[config.mk]
export PLATFORM = ihp-sg13g2
export DESIGN_NAME = harmonic_scheduler
export DESIGN_NICKNAME = d
export VERILOG_FILES = /design/src/rtl/harmonic_scheduler.sv
export SDC_FILE = /design/constraint.sdc
export NUM_CORES = 1
export LEC_CHECK = 0
export ABC_CLOCK_PERIOD_IN_PS = 8200
export BUFFER_PORTS_ARGS = -buffer_cell sg13g2_buf_4
export CORE_MARGIN = 20
export CORE_UTILIZATION = 35
export DETAILED_ROUTE_END_ITERATION = 10
export PLACE_DENSITY_LB_ADDON = 0.25
export SLEW_MARGIN = 20
export SYNTH_ARGS = -nofsm -noshare
export SYNTH_HDL_FRONTEND = slang
export SYNTH_SLANG_ARGS = --single-unit
[constraint.sdc]
create_clock -name i_Clock -period 8.2 [get_ports i_Clock]
set_input_delay 1.64 -clock i_Clock [delete_from_list [all_inputs] [get_ports i_Clock]]
set_output_delay 1.64 -clock i_Clock [all_outputs]
set_load 0.03 [all_outputs]
[src/rtl/harmonic_scheduler.sv]
// Harmonic sweep sequencer: walks the harmonic index once per sample tick, weights each
// sample by a decaying level, accumulates, and emits one saturated mix. Optional: ODD_HARMONIC_EN.
module harmonic_scheduler #(
    parameter int NUM_HARM    = 64,
    parameter int LUT_LATENCY = 2,
    parameter int ACC_W       = 32,
    parameter int OUT_SHIFT   = 10
) (
    input  logic               i_Clock,
    input  logic               i_Reset_n,
    input  logic               i_Sample_Tick,
    input  logic [7:0]         i_Harm_Count,
    input  logic [7:0]         i_Decay,
    input  logic               i_Odd_Only,
    input  logic               i_Sample_Ready,
    input  logic signed [15:0] i_Sample_Value,
    input  logic               i_Freq_Too_High,
    output logic [7:0]         o_Harmonic,
    output logic               o_Next_Sample,
    output logic signed [15:0] o_Mix,
    output logic               o_Mix_Valid,
    output logic               o_Overrun
);

    localparam int CNT_W = (LUT_LATENCY > 1) ? $clog2(LUT_LATENCY) : 1;
    localparam logic signed [ACC_W-1:0] MAX16 = ACC_W'(32767);
    localparam logic signed [ACC_W-1:0] MIN16 = -ACC_W'(32768);

    typedef enum logic [2:0] {
        IDLE,
        WAIT_RDY,
        SETTLE,
        MAC,
        ADVANCE,
        PULSE,
        FINISH
    } state_t;

    state_t state, next_state;

    logic signed [ACC_W-1:0] acc;
    logic [7:0]              level;
    logic [7:0]              count_lat;
    logic [7:0]              decay_lat;
    logic [CNT_W-1:0]        settle_cnt;
    logic signed [15:0]      sample_reg;
    logic                    too_high_reg;
    logic                    terminate;

    logic [7:0]              eff_count;
    logic signed [24:0]      product;
    logic signed [ACC_W-1:0] product_ext;
    logic [7:0]              level_dec;
    logic [7:0]              level_after;
    logic                    skip;
    logic                    last_harm;
    logic                    term_now;
    logic signed [ACC_W-1:0] shifted;
    logic signed [15:0]      mix_sat;

    // A zero count still sweeps harmonic 0; oversize counts clamp to the table depth.
    always_comb begin
        eff_count = i_Harm_Count;
        if (i_Harm_Count == 8'd0) begin
            eff_count = 8'd1;
        end else if (i_Harm_Count > 8'(NUM_HARM)) begin
            eff_count = 8'(NUM_HARM);
        end
    end

`ifdef ODD_HARMONIC_EN
    logic odd_lat;

    always_ff @(posedge i_Clock or negedge i_Reset_n) begin
        if (!i_Reset_n) begin
            odd_lat <= 1'b0;
        end else if (state == IDLE && i_Sample_Tick) begin
            odd_lat <= i_Odd_Only;
        end
    end

    assign skip = odd_lat & o_Harmonic[0];
`else
    logic unused_odd_only;
    assign unused_odd_only = i_Odd_Only;
    assign skip = 1'b0;
`endif

    always_comb begin
        product     = sample_reg * $signed({1'b0, level});
        product_ext = {{(ACC_W - 25){product[24]}}, product};
        level_dec   = (level > decay_lat) ? (level - decay_lat) : 8'd0;
        level_after = (too_high_reg || skip) ? level : level_dec;
        last_harm   = ({1'b0, o_Harmonic} + 9'd1) >= {1'b0, count_lat};
        term_now    = too_high_reg || (level_after == 8'd0) || last_harm;
    end

    always_comb begin
        shifted = acc >>> OUT_SHIFT;
        if (shifted > MAX16) begin
            mix_sat = 16'sd32767;
        end else if (shifted < MIN16) begin
            mix_sat = -16'sd32768;
        end else begin
            mix_sat = shifted[15:0];
        end
    end

    always_ff @(posedge i_Clock or negedge i_Reset_n) begin
        if (!i_Reset_n) begin
            state <= IDLE;
        end else begin
            state <= next_state;
        end
    end

    always_comb begin
        next_state = state;
        case (state)
            IDLE:     if (i_Sample_Tick) next_state = WAIT_RDY;
            WAIT_RDY: if (i_Sample_Ready) next_state = SETTLE;
            SETTLE:   if (settle_cnt == '0) next_state = MAC;
            MAC:      next_state = ADVANCE;
            ADVANCE:  next_state = PULSE;
            PULSE:    next_state = terminate ? FINISH : WAIT_RDY;
            FINISH:   next_state = IDLE;
            default:  next_state = IDLE;
        endcase
    end

    always_comb begin
        o_Next_Sample = (state == PULSE);
        o_Mix_Valid   = (state == FINISH);
    end

    // The mix register loads on the way into FINISH so it is stable while o_Mix_Valid is high.
    always_ff @(posedge i_Clock or negedge i_Reset_n) begin
        if (!i_Reset_n) begin
            acc          <= '0;
            level        <= 8'd255;
            count_lat    <= 8'd0;
            decay_lat    <= 8'd0;
            settle_cnt   <= '0;
            sample_reg   <= '0;
            too_high_reg <= 1'b0;
            terminate    <= 1'b0;
            o_Harmonic   <= 8'd0;
            o_Mix        <= '0;
            o_Overrun    <= 1'b0;
        end else begin
            if (i_Sample_Tick && state != IDLE) begin
                o_Overrun <= 1'b1;
            end
            case (state)
                IDLE: begin
                    if (i_Sample_Tick) begin
                        acc        <= '0;
                        level      <= 8'd255;
                        count_lat  <= eff_count;
                        decay_lat  <= i_Decay;
                        terminate  <= 1'b0;
                        o_Harmonic <= 8'd0;
                    end
                end
                WAIT_RDY: begin
                    if (i_Sample_Ready) begin
                        settle_cnt <= CNT_W'(LUT_LATENCY - 1);
                    end
                end
                SETTLE: begin
                    if (settle_cnt == '0) begin
                        sample_reg   <= i_Sample_Value;
                        too_high_reg <= i_Freq_Too_High;
                    end else begin
                        settle_cnt <= settle_cnt - 1'b1;
                    end
                end
                MAC: begin
                    if (!too_high_reg && !skip) begin
                        acc   <= acc + product_ext;
                        level <= level_dec;
                    end
                    terminate <= term_now;
                end
                ADVANCE: begin
                    o_Harmonic <= terminate ? 8'd0 : (o_Harmonic + 8'd1);
                end
                PULSE: begin
                    if (terminate) begin
                        o_Mix <= mix_sat;
                    end
                end
                default: begin
                end
            endcase
        end
    end

endmodule

=== Yosys cells after proc, flatten, opt, wreduce, memory -nomap -nowiden ===
Index checks and enable logic that the tools add are counted.
Widths: inputs -> output; s select.

* Logic and storage cells: 76
* Input bits: 38
* Register bits after elaboration: 103

* $mul: 1
* Equality and inequality tests: 10
* $lt $le $gt $ge: 5
* Bitwise operators: 1
* Add/subtract/negate cells: 5
* Reductions and logical operators: 18
* Multiplexer cells: 24

{| class="wikitable"
|+ Operator list
! kind !! number
|-
| $mux 32 || 2
|-
| $pmux 32 s2 || 1
|-
| $mux 8 || 7
|-
| $add 32x25->32 || 1
|-
| $mux 16 || 2
|-
| $pmux 8 s2 || 2
|-
| $mul 16x9->25 || 1
|-
| $gt 22x16->1 const B || 1
|-
| $lt 22x16->1 const B || 1
|-
| $pmux 3 s6 || 1
|-
| $logic_not 8->1 || 2
|-
| $mux 3 || 4
|-
| $reduce_and 2->1 || 6
|-
| $add 8x1->9 const B || 1
|-
| $eq 3x3->1 const B || 3
|-
| $ge 9x8->1 || 1
|-
| $add 8x1->8 const B || 1
|-
| $gt 8x7->1 const B || 1
|-
| $gt 8x8->1 || 1
|-
| $ne 2x2->1 const B || 4
|-
| $sub 8x8->8 || 1
|-
| $eq 3x2->1 const B || 2
|-
| $reduce_and 3->1 || 2
|-
| $reduce_bool 2->1 || 3
|-
| other kinds (9) || 13
|}

=== Logic depth before layout (Yosys ltp) ===
Gate-level depths: netlist of the first run.

* Word-level depth: 7
* Mapped depth: 31
* Gate-level depth less buffers: 21

=== Worst setup path before layout of the first run ===
OpenSTA, ideal clock, no wires.

* Path kind: register to register
* From: register sample_reg[11]
* To: register acc[28]
* Setup time: 0.119 ns
* Setup slack: 4.635 ns
* Arrival: 3.446 ns
* Clock period less this slack: 3.565 ns
* Cell stages (with the launch flop): 27
* Buffers on the path: 5
* Path through: dfrbpq_1 > buf_16 > nor2b_2 > xor2_1 > xnor2_1 > xnor2_1 > buf_8 > xor2_1 > buf_8 > xnor2_1 > a221oi_1 > o21ai_1 > xor2_1 > xnor2_1 > mux2_1 > a22oi_1 > or4_1 > o21ai_1 > nand3_1 > a221oi_1 > o21ai_1 > buf_4 > and3_2 > buf_4 > a22oi_1 > mux2_1 > a21o_1

* Word-level cells in the longest chain between the ends: 4

{| class="wikitable"
|+ Ends and longest elaborated chain
! what !! RTL line !! RTL
|-
| start: declaration || 46 || <nowiki>logic signed [15:0] sample_reg;</nowiki>
|-
| start signal: assignment || 172 || <nowiki>sample_reg <= i_Sample_Value;</nowiki>
|-
| $mul 16x9->25 || 90 || <nowiki>product = sample_reg * $signed({1'b0, level});</nowiki>
|-
| $add 32x25->32 || 180 || <nowiki>acc <= acc + product_ext;</nowiki>
|-
| $mux 32 || 179 || <nowiki>if (!too_high_reg && !skip) begin</nowiki>
|-
| $pmux 32 s2 || 154 || <nowiki>case (state)</nowiki>
|-
| end signal: assignment || 180 ||
|-
| end: declaration || 41 || <nowiki>logic signed [ACC_W-1:0] acc;</nowiki>
|}

No other way between the ends. The select of a mux whose other input is x is not followed.
A chain may end at the register's enable or synchronous reset.

=== Worst setup path in the final report of the first run ===
* From: register sample_reg[9]
* To: register acc[28]

The elaborated chain is that of the path after synthesis.

==> results of run 1 <==
synth_stat cells (all sizes together), types with 59 or more instances:
master  instances
a21o           96
a21oi         137
buf           305
dfrbpq        102
inv            85
nand2         182
nand2b        106
nand3          87
nor2          143
nor2b          90
o21ai         244
or2            59
xnor2         159
xor2           62
logic make-up (layout without fill, tap and decap cells):
logic type	Yosys count	after routing	share of synthesized area, %
buffers and inverters	390	280	12.05
AOI/OAI and AO/OA	574	574	22.20
muxes	54	54	3.686
DFF	102	102	18.80
xor gates and xnor gates	221	221	12.07
and+or+nand+nor	923	923	31.20
routing by layer:
layer / GRT usage, % / part of all wire [%] / vias to the layer above
Metal5: 0 / 0 / -
Metal4: 0.03429 / 3.4 / 0
Metal3: 11.77 / 44 / 361
Metal2: 18.15 / 53 / 6653
Metal1: - / - / 7499
layout make-up:
class / instances / area (um2) / share of cell area (%)
multi-input combinational: 1772 / 18380 / 69.84
sequential: 102 / 4997 / 18.98
timing repair buffer: 168 / 1677 / 6.369
clock buffer: 17 / 749.3 / 2.847
inverter: 85 / 462.7 / 1.758
clock inverter: 10 / 54.43 / 0.2068
tightest hold or removal path: stages, from the launching register on:
cell,delay [ns]
dfrbpq_1,0.18
nand2_1,0.04
nand2_1,0.04
worst max-delay path by stage:
stage | cells past startpoint | startpoint | end | slack [ns]
global route | 23 | sample_reg[9] | acc[29] | 2.97
global placement | 23 | sample_reg[9] | acc[28] | 3.49
finish | 23 | sample_reg[9] | acc[28] | 3.24
detailed placement | 23 | sample_reg[9] | acc[28] | 3.38
floorplan | 26 | sample_reg[11] | acc[28] | 4.64
CTS | 23 | sample_reg[9] | acc[28] | 3.37
stage by stage:
step           hold slack [ns]  instances  setup WS, ns  utilization (%)
6_report                0.2891       2154         3.244            35.17
2_1_floorplan           0.2605       2264         4.635                -
4_1_cts                 0.2910       2154         3.373            35.17
5_1_grt                 0.3045       2154         2.972            35.17
3_3_place_gp            0.2789       2127         3.489            34.09
3_5_place_dp            0.2824       2127         3.378            34.09
==> flow_results.xml, run 1 <==
<?xml version="1.0" encoding="UTF-8"?>
<metrics>
  <group name="status">
    <metric name="result_of_the_run" unit="">complete, but fails checks</metric>
    <metric name="violations" unit="">fanout limit</metric>
  </group>
  <group name="layout">
    <metric name="fraction_of_layout_instances_using_a_drive_strength_above_1" unit="%">4.318</metric>
    <metric name="area.growth.synth_to_final" unit="%">-0.9829</metric>
    <metric name="filler_cell_count" unit="">5020</metric>
    <metric name="layout.nets" unit="">2184</metric>
    <metric name="largest_register_ffs" unit="">32</metric>
    <metric name="layout.cells.most_common_list" unit="">o21ai_1 (244), nand2_1 (182), xnor2_1 (159)</metric>
    <metric name="mostFrequentLayoutCell" unit="">o21ai_1</metric>
    <metric name="area_of_all_placed_cells_without_fillers" unit="um2">26320</metric>
    <metric name="num_antenna_cells" unit="">0</metric>
  </group>
  <group name="place">
    <metric name="final_wtd_congestion" unit="">0.4875</metric>
    <metric name="placement.cell_area" unit="um2">25520</metric>
    <metric name="hpwlAfterDp" unit="um">46640</metric>
    <metric name="port_buffer_count" unit="">63</metric>
  </group>
  <group name="sta">
    <metric name="worstMarginPinSlew" unit="ns">0.5665</metric>
    <metric name="fin_setup_tns" unit="ns">0</metric>
    <metric name="max-slew-margin-rel" unit="%">77.41</metric>
    <metric name="finalSetupViolations" unit="">0</metric>
    <metric name="fmaxAchievable" unit="GHz">0.2018</metric>
    <metric name="fin_skew" unit="ns">0.006840</metric>
    <metric name="grt_setup_unrepaired" unit="">no</metric>
    <metric name="max_slew_violation_count" unit="">0</metric>
    <metric name="finalHoldViolCount" unit="">0</metric>
    <metric name="drv_fanout" unit="">1</metric>
    <metric name="layout_worst_path_cycle_share" unit="%">60.44</metric>
    <metric name="layout_min_cycle_time" unit="ns">4.956</metric>
  </group>
  <group name="critical_path">
    <metric name="path_delay_family" unit="">compound AO/OA/AOI/OAI gates</metric>
    <metric name="regToRegEndpoint" unit="">acc[28]</metric>
    <metric name="end_kind" unit="">register</metric>
    <metric name="crit_path_cell_trace" unit="">buf_1 &gt; nor2b_1 &gt; xnor2_1 &gt; xnor2_1 &gt; a221oi_1 &gt; buf_1 &gt; nor4_1 &gt; mux2_1 &gt; nor4_1 &gt; o21ai_1 &gt; xor2_1 &gt; xnor2_1 &gt; mux2_1 &gt; a22oi_1 &gt; or4_1 &gt; o21ai_1 &gt; nand3_1 &gt; a221oi_1 &gt; o21ai_1 &gt; and3_2 &gt; a22oi_1 &gt; mux2_1 &gt; a21o_1</metric>
    <metric name="crit_arrival" unit="ns">5.15</metric>
    <metric name="worst_r2r_startpoint" unit="">sample_reg[9]</metric>
    <metric name="critical_path.max_stage_delay" unit="ns">0.41</metric>
    <metric name="critical_path.startpoint_type" unit="">register</metric>
    <metric name="worst_path_max_delay_cell" unit="">a221oi_1</metric>
    <metric name="worst_ep_required_time" unit="ns">8.39</metric>
    <metric name="timing_worst_setup_path_type" unit="">reg2reg</metric>
    <metric name="timing.reg2reg.worst_path_depth" unit="">23</metric>
    <metric name="worst-path-buf-inv" unit="">2</metric>
    <metric name="setup.reg_to_reg.worst_slack" unit="ns">3.24</metric>
    <metric name="critical_path.max_fanout" unit="">8</metric>
  </group>
  <group name="synth">
    <metric name="ys_seq_elements" unit="">102</metric>
    <metric name="seq_area_frac_synth" unit="%">18.80</metric>
    <metric name="synth_fp_nets" unit="">2302</metric>
    <metric name="synthesis.area" unit="um2">26580</metric>
    <metric name="yosys-top-cells-area" unit="">dfrbpq_1 (19%), xnor2_1 (8.7%), o21ai_1 (8.3%)</metric>
    <metric name="synth_area_leader_cell" unit="">dfrbpq_1</metric>
    <metric name="post-synth-top-area-fraction" unit="%">18.80</metric>
    <metric name="yosys_warnings" unit="">1</metric>
    <metric name="ys_types" unit="">36</metric>
    <metric name="synthCells" unit="">2264</metric>
    <metric name="avgSynthCellArea" unit="um2">11.74</metric>
    <metric name="top_flip_flop_cell_by_instance_count_after_synthesis" unit="">dfrbpq_1</metric>
  </group>
  <group name="min_path">
    <metric name="hold-path-cell-count" unit="">2</metric>
    <metric name="hold-path-endpoint" unit="">acc[3]</metric>
    <metric name="hp-start" unit="">acc[3]</metric>
    <metric name="hp-class" unit="">reg2reg</metric>
  </group>
  <group name="clocking">
    <metric name="cts-resized-gates" unit="">0</metric>
    <metric name="clock_sinks" unit="">102</metric>
    <metric name="htree_depth" unit="">4</metric>
    <metric name="cts_post_setup_buffers_inserted" unit="">0</metric>
    <metric name="post_cts_hold_buffer_count" unit="">0</metric>
    <metric name="cts.root.buffer_cell" unit="">buf_8</metric>
    <metric name="clk_pin_slew_worst_paths" unit="ns">0.03</metric>
    <metric name="cts-buffers-inserted" unit="">17</metric>
    <metric name="clk_latency" unit="ns">0.31</metric>
    <metric name="ctsLongestPathBuffers" unit="">2</metric>
    <metric name="cts_tree" unit="">built</metric>
  </group>
  <group name="drt">
    <metric name="dr_wl_metal4" unit="um">1931</metric>
    <metric name="detail_route.iter0.violations" unit="">806</metric>
    <metric name="drtAntennaViolNets" unit="">0</metric>
    <metric name="first_drt_pass_iteration_count" unit="">5</metric>
    <metric name="routedLengthmetal2" unit="um">30010</metric>
    <metric name="detailroute.via_count" unit="">14510</metric>
    <metric name="drt_drc_violations_left" unit="">0</metric>
    <metric name="routed_wirelength" unit="um">56550</metric>
    <metric name="routedWlPerCell" unit="um">26.25</metric>
    <metric name="post_drt_via_cell_ratio" unit="">6.738</metric>
    <metric name="detailroute.wirelength.metal3" unit="um">24600</metric>
  </group>
  <group name="job">
    <metric name="drv.max_cap_violation_count" unit="">0</metric>
  </group>
  <group name="floorplan">
    <metric name="taps" unit="">0</metric>
    <metric name="floorplan.die.height" unit="um">315.6</metric>
    <metric name="floorplan.core_area" unit="um2">74850</metric>
    <metric name="row_count" unit="">72</metric>
    <metric name="floorplan.die_area" unit="um2">99600</metric>
    <metric name="start_util" unit="%">35.51</metric>
    <metric name="dieWidth" unit="um">315.6</metric>
    <metric name="ios" unit="">65</metric>
  </group>
  <group name="global_route">
    <metric name="first_pass_grt_wire_length" unit="um">88370</metric>
    <metric name="grt_antenna_before_repair" unit="">0</metric>
    <metric name="largest_net_degree_at_the_start_of_global_routing" unit="">17</metric>
    <metric name="first_global_vias" unit="">13820</metric>
    <metric name="gr-usage-all-layers" unit="%">7.331</metric>
    <metric name="grt.overflow.total" unit="">0</metric>
  </group>
</metrics>
Power of run 1 is left out: the tool's default activity adds up to more than one toggle a clock period on the data nets, which glitch-free logic cannot reach.
==> inputs of run 2 (changes only) <==
--- a/config.mk
+++ b/config.mk
@@ -5,7 +5,7 @@
 export SDC_FILE = /design/constraint.sdc
 export NUM_CORES = 1
 export LEC_CHECK = 0
-export ABC_CLOCK_PERIOD_IN_PS = 8200
+export ABC_CLOCK_PERIOD_IN_PS = 4120
 export BUFFER_PORTS_ARGS = -buffer_cell sg13g2_buf_4
 export CORE_MARGIN = 20
 export CORE_UTILIZATION = 35
==> constraint.sdc (replaced) <==
create_clock -name i_Clock -period 4.12 [get_ports i_Clock]
set_input_delay 0.824 -clock i_Clock [delete_from_list [all_inputs] [get_ports i_Clock]]
set_output_delay 0.824 -clock i_Clock [all_outputs]
set_load 0.03 [all_outputs]
==> flow_results.xml, run 2 (synthesis results as in run 1) <==
<?xml version="1.0" encoding="UTF-8"?>
<metrics>
  <group name="place">
    <metric name="port_buffer_count" unit="">63</metric>
    <metric name="placement.cell_area" unit="um2">26350</metric>
    <metric name="hpwlAfterDp" unit="um">48000</metric>
    <metric name="final_wtd_congestion" unit="">0.4871</metric>
  </group>
  <group name="drt">
    <metric name="drtAntennaViolNets" unit="">0</metric>
    <metric name="routed_wirelength" unit="um">59900</metric>
    <metric name="first_drt_pass_iteration_count" unit="">5</metric>
    <metric name="routedWlPerCell" unit="um">25.07</metric>
    <metric name="detailroute.via_count" unit="">15410</metric>
    <metric name="post_drt_via_cell_ratio" unit="">6.450</metric>
    <metric name="drt_drc_violations_left" unit="">0</metric>
    <metric name="detail_route.iter0.violations" unit="">865</metric>
  </group>
  <group name="layout">
    <metric name="largest_register_ffs" unit="">32</metric>
    <metric name="area.growth.synth_to_final" unit="%">8.443</metric>
    <metric name="filler_cell_count" unit="">4931</metric>
    <metric name="num_antenna_cells" unit="">0</metric>
    <metric name="mostFrequentLayoutCell" unit="">buf_1</metric>
    <metric name="layout.nets" unit="">2419</metric>
    <metric name="register_area" unit="um2">5030</metric>
    <metric name="fraction_of_layout_instances_using_a_drive_strength_above_1" unit="%">10.93</metric>
    <metric name="layout.cells.most_common_list" unit="">buf_1 (265), o21ai_1 (244), nand2_1 (180)</metric>
    <metric name="area_of_all_placed_cells_without_fillers" unit="um2">28830</metric>
    <metric name="multiInputGateArea" unit="um2">18760</metric>
  </group>
  <group name="sta">
    <metric name="max_slew_violation_count" unit="">0</metric>
    <metric name="layout_min_cycle_time" unit="ns">3.859</metric>
    <metric name="fin_skew" unit="ns">0.01561</metric>
    <metric name="grt_setup_unrepaired" unit="">yes</metric>
    <metric name="max-slew-margin-rel" unit="%">82.62</metric>
    <metric name="fin_hold_ws" unit="ns">0.2922</metric>
    <metric name="layout_worst_path_cycle_share" unit="%">93.66</metric>
    <metric name="finalHoldViolCount" unit="">0</metric>
    <metric name="worstMarginPinSlew" unit="ns">0.4358</metric>
    <metric name="finalSetupViolations" unit="">0</metric>
    <metric name="drv_fanout" unit="">1</metric>
    <metric name="fmaxAchievable" unit="GHz">0.2592</metric>
  </group>
  <group name="floorplan">
    <metric name="taps" unit="">0</metric>
    <metric name="floorplan.die.height" unit="um">315.6</metric>
    <metric name="dieWidth" unit="um">315.6</metric>
    <metric name="ios" unit="">65</metric>
    <metric name="row_count" unit="">72</metric>
    <metric name="floorplan.core_area" unit="um2">74850</metric>
    <metric name="start_util" unit="%">35.51</metric>
    <metric name="floorplan.die_area" unit="um2">99600</metric>
  </group>
  <group name="global_route">
    <metric name="first_pass_grt_wire_length" unit="um">90320</metric>
    <metric name="largest_net_degree_at_the_start_of_global_routing" unit="">17</metric>
    <metric name="gr-usage-all-layers" unit="%">7.517</metric>
    <metric name="grt_antenna_before_repair" unit="">0</metric>
    <metric name="first_global_vias" unit="">14120</metric>
    <metric name="grt.overflow.total" unit="">0</metric>
  </group>
  <group name="clocking">
    <metric name="ctsLongestPathBuffers" unit="">2</metric>
    <metric name="cts-buffers-inserted" unit="">17</metric>
    <metric name="clock_sinks" unit="">102</metric>
    <metric name="clk_pin_slew_worst_paths" unit="ns">0.03</metric>
    <metric name="cts_tree" unit="">built</metric>
    <metric name="clk_latency" unit="ns">0.32</metric>
    <metric name="htree_depth" unit="">4</metric>
    <metric name="cts.root.buffer_cell" unit="">buf_8</metric>
    <metric name="post_cts_hold_buffer_count" unit="">0</metric>
  </group>
  <group name="critical_path">
    <metric name="worst_path_max_delay_cell" unit="">or4_1</metric>
    <metric name="worst_ep_required_time" unit="ns">4.32</metric>
    <metric name="critical_path.max_fanout" unit="">8</metric>
    <metric name="worst_r2r_startpoint" unit="">level[4]</metric>
    <metric name="critPathLaunch" unit="">level[4]</metric>
    <metric name="crit_arrival" unit="ns">4.05</metric>
    <metric name="timing_worst_setup_path_type" unit="">reg2reg</metric>
    <metric name="end_kind" unit="">register</metric>
    <metric name="critical_path.max_stage_delay" unit="ns">0.25</metric>
    <metric name="critPathMostFrequentCell" unit="">o21ai_1</metric>
    <metric name="critical_path.startpoint_type" unit="">register</metric>
  </group>
  <group name="status">
    <metric name="violations" unit="">fanout limit</metric>
    <metric name="result_of_the_run" unit="">complete, but fails checks</metric>
  </group>
  <group name="min_path">
    <metric name="hp-start" unit="">acc[3]</metric>
    <metric name="hp-class" unit="">reg2reg</metric>
  </group>
  <group name="job">
    <metric name="drv.max_cap_violation_count" unit="">0</metric>
  </group>
</metrics>
## run 2: layer usage
metal / global-route usage [%] / vias to the layer above / wire (um)
Metal1: - / 7973 / -
Metal2: 18.64 / 7014 / 31960
Metal3: 11.95 / 418 / 25510
Metal4: 0.1500 / 4 / 2423
Metal5: 0 / - / 5
## run 2: final timing paths
path                                  to  slack, ns  cells past startpoint
max                              acc[29]       0.26                     28
min                               acc[3]       0.29                      2
max reg2reg                      acc[29]       0.26                     28
min reg2reg                       acc[3]       0.29                      2
max in group asynchronous  sample_reg[5]       2.56                      4
min in group asynchronous   decay_lat[4]       0.73                      1
## run 2: critical path, delay by kind of cell, from the launching register on
| kind | cells | cell delay [ns] |
|---|---|---|
| and+or+nand+nor | 8 | 1.00 |
| DFF | 1 | 0.21 |
| muxes | 1 | 0.14 |
| xor gates and xnor gates | 2 | 0.23 |
| AOI/OAI and AO/OA | 10 | 1.39 |
| buffers and inverters | 7 | 0.77 |
## run 2: repair_timing
action / in CTS / in global routing
pin swaps: 1 / 117
endpoints found under the setup margin: 5 / 11
setup buffers: 1 / 138
gates resized for setup: 2 / 130
## run 2: area by class of cell
cell class              count  area share (%)
clock inverters            10          0.1888
multi-input cells        1772           65.06
flip-flops and latches    102           17.45
repair buffers            403           13.09
clock buffers              17           2.599
inverters                  85           1.611
## run 2: metrics by stage
step                      TNS, ns  instances  setup WS (ns)  util (%)
after floorplan                 0       2264         0.5551         -
after global placement          0       2223        0.07004     35.20
final                           0       2389         0.2613     38.51
after detailed placement  -0.2089       2223       -0.06755     35.20
after CTS                       0       2251       0.005807     36.29
after global routing      -0.4656       2389        -0.1019     38.51
Power of run 2 is left out for the same reason.
==> inputs of run 3 (changes only) <==
--- a/config.mk
+++ b/config.mk
@@ -5,10 +5,10 @@
 export SDC_FILE = /design/constraint.sdc
 export NUM_CORES = 1
 export LEC_CHECK = 0
-export ABC_CLOCK_PERIOD_IN_PS = 4120
 export BUFFER_PORTS_ARGS = -buffer_cell sg13g2_buf_4
 export CORE_MARGIN = 20
 export CORE_UTILIZATION = 35
+export CTS_BUF_LIST = sg13g2_buf_8
 export DETAILED_ROUTE_END_ITERATION = 10
 export PLACE_DENSITY_LB_ADDON = 0.25
 export SLEW_MARGIN = 20
==> flow_results.xml, run 3 (synthesis results as in run 1) <==
<?xml version="1.0" encoding="UTF-8"?>
<metrics>
  <group name="sta">
    <metric name="layout_worst_path_cycle_share" unit="%">93.64</metric>
    <metric name="drv_fanout" unit="">1</metric>
    <metric name="fmaxAchievable" unit="GHz">0.2592</metric>
    <metric name="finalHoldViolCount" unit="">0</metric>
    <metric name="layout_min_cycle_time" unit="ns">3.858</metric>
    <metric name="max_slew_violation_count" unit="">0</metric>
    <metric name="worstMarginPinSlew" unit="ns">0.4485</metric>
    <metric name="max-slew-margin-rel" unit="%">82.11</metric>
    <metric name="setup_ws" unit="ns">0.2622</metric>
    <metric name="fin_skew" unit="ns">0.01152</metric>
    <metric name="finalSetupViolations" unit="">0</metric>
  </group>
  <group name="critical_path">
    <metric name="setup.reg_to_reg.worst_slack" unit="ns">0.26</metric>
    <metric name="end_kind" unit="">register</metric>
    <metric name="worst_ep_required_time" unit="ns">4.25</metric>
    <metric name="crit_arrival" unit="ns">3.99</metric>
    <metric name="timing_worst_setup_path_type" unit="">reg2reg</metric>
    <metric name="critPathLaunch" unit="">level[5]</metric>
    <metric name="critical_path.startpoint_type" unit="">register</metric>
    <metric name="critical_path.max_fanout" unit="">7</metric>
    <metric name="worst_r2r_startpoint" unit="">level[5]</metric>
  </group>
  <group name="drt">
    <metric name="post_drt_via_cell_ratio" unit="">6.498</metric>
    <metric name="routedWlPerCell" unit="um">25.22</metric>
    <metric name="routed_wirelength" unit="um">59400</metric>
    <metric name="top_signal_layer_used" unit="">Metal5</metric>
    <metric name="drtAntennaViolNets" unit="">0</metric>
    <metric name="drt_drc_violations_left" unit="">0</metric>
    <metric name="first_drt_pass_iteration_count" unit="">5</metric>
    <metric name="detailroute.wirelength.metal3" unit="um">25460</metric>
    <metric name="detailroute.via_count" unit="">15300</metric>
    <metric name="routedLengthmetal2" unit="um">31640</metric>
    <metric name="detail_route.iter0.violations" unit="">778</metric>
    <metric name="dr_wl_metal4" unit="um">2293</metric>
  </group>
  <group name="clocking">
    <metric name="ctsLongestPathBuffers" unit="">2</metric>
    <metric name="cts.root.buffer_cell" unit="">buf_8</metric>
    <metric name="cts_tree" unit="">built</metric>
    <metric name="htree_depth" unit="">4</metric>
    <metric name="post_cts_hold_buffer_count" unit="">0</metric>
    <metric name="cts-buffers-inserted" unit="">17</metric>
    <metric name="clk_pin_slew_worst_paths" unit="ns">0.04</metric>
    <metric name="clock_sinks" unit="">102</metric>
    <metric name="clk_latency" unit="ns">0.25</metric>
  </group>
  <group name="layout">
    <metric name="mostFrequentLayoutCell" unit="">o21ai_1</metric>
    <metric name="num_antenna_cells" unit="">0</metric>
    <metric name="layout.nets" unit="">2385</metric>
    <metric name="fraction_of_layout_instances_using_a_drive_strength_above_1" unit="%">10.11</metric>
    <metric name="filler_cell_count" unit="">4974</metric>
    <metric name="area.growth.synth_to_final" unit="%">5.781</metric>
    <metric name="largest_register_ffs" unit="">32</metric>
    <metric name="layout.cells.most_common_list" unit="">o21ai_1 (244), buf_1 (238), nand2_1 (181)</metric>
  </group>
  <group name="place">
    <metric name="final_wtd_congestion" unit="">0.4871</metric>
    <metric name="port_buffer_count" unit="">63</metric>
    <metric name="placement.setup.worst_slack" unit="ns">-0.06755</metric>
    <metric name="hpwlAfterDp" unit="um">48000</metric>
  </group>
  <group name="floorplan">
    <metric name="row_count" unit="">72</metric>
    <metric name="taps" unit="">0</metric>
    <metric name="floorplan.core_area" unit="um2">74850</metric>
    <metric name="floorplan.die_area" unit="um2">99600</metric>
    <metric name="floorplan.die.height" unit="um">315.6</metric>
    <metric name="dieWidth" unit="um">315.6</metric>
    <metric name="start_util" unit="%">35.51</metric>
    <metric name="ios" unit="">65</metric>
  </group>
  <group name="min_path">
    <metric name="hp-start" unit="">o_Overrun</metric>
    <metric name="hp-class" unit="">reg2reg</metric>
  </group>
  <group name="global_route">
    <metric name="gr-usage-all-layers" unit="%">7.483</metric>
    <metric name="grt.overflow.total" unit="">0</metric>
    <metric name="first_global_vias" unit="">14120</metric>
    <metric name="first_pass_grt_wire_length" unit="um">90230</metric>
    <metric name="grt_antenna_before_repair" unit="">0</metric>
    <metric name="largest_net_degree_at_the_start_of_global_routing" unit="">17</metric>
  </group>
  <group name="status">
    <metric name="violations" unit="">fanout limit</metric>
    <metric name="result_of_the_run" unit="">complete, but fails checks</metric>
  </group>
  <group name="job">
    <metric name="drv.max_cap_violation_count" unit="">0</metric>
  </group>
</metrics>
==> run 3: cell types whose count changed in the layout (fill, tap and decap cells not counted), sizes merged <==
cell,before,now
buf,420,386
==> run 3: layout make-up <==
cell class                 instances  area [um2]  area share, %
clock buffer                      17       401.0          1.426
clock inverter                    10       54.43         0.1936
inverter                          85       464.5          1.652
multi-input combinational       1772       18680          66.42
sequential                       102        5028          17.88
timing repair buffer             369        3495          12.43
==> run 3: path summary, 6_finish.rpt <==
path                                       to  cells past startpoint
max in group asynchronous       sample_reg[5]                      4
worst max-delay path                  acc[29]                     27
min in group asynchronous        decay_lat[4]                      1
worst max register to register        acc[29]                     27
worst min register to register      o_Overrun                      1
worst min-delay path                o_Overrun                      1
==> run 3: critical path: stages, from the launching register on <==
cell	delay, ns
dfrbpq_2	0.28
buf_1	0.12
nor2b_2	0.05
xnor2_1	0.12
xnor2_1	0.15
buf_1	0.11
o21ai_1	0.13
xor2_1	0.13
buf_2	0.12
mux2_1	0.18
nor4_2	0.16
o21ai_1	0.08
buf_4	0.10
xor2_1	0.12
buf_2	0.12
or4_1	0.20
nand3b_1	0.05
a22oi_1	0.11
or4_1	0.19
o21ai_1	0.16
nand3_1	0.13
a221oi_1	0.16
o21ai_1	0.16
buf_1	0.11
a21o_1	0.11
a221oi_1	0.18
a21o_1	0.15
a21o_1	0.07
==> run 3: stage by stage <==
step	instances	hold slack (ns)	util [%]	TNS, ns	area, um2
floorplan	2264	0.2605	-	0	26580
global placement	2223	0.2809	35.20	0	26350
detailed placement	2223	0.2796	35.20	-0.2089	26350
CTS	2252	0.2891	35.84	0	26830
global route	2355	0.3039	37.57	-0.3009	28120
finish	2355	0.2939	37.57	0	28120
==> run 3: repair_timing <==
item,in CTS,in global routing
pin swaps,1,96
setup buffers,2,103
resized for setup,2,109
setup endpoints to repair,6,11
==> run 3: layer usage <==
| metal | GRT usage, % | vias to the layer above |
|---|---|---|
| Metal2 | 18.53 | 7001 |
| Metal3 | 11.92 | 399 |
| Metal5 | 0 | - |
| Metal4 | 0.1543 | 2 |
| Metal1 | - | 7901 |
Power of run 3 is left out for the same reason.
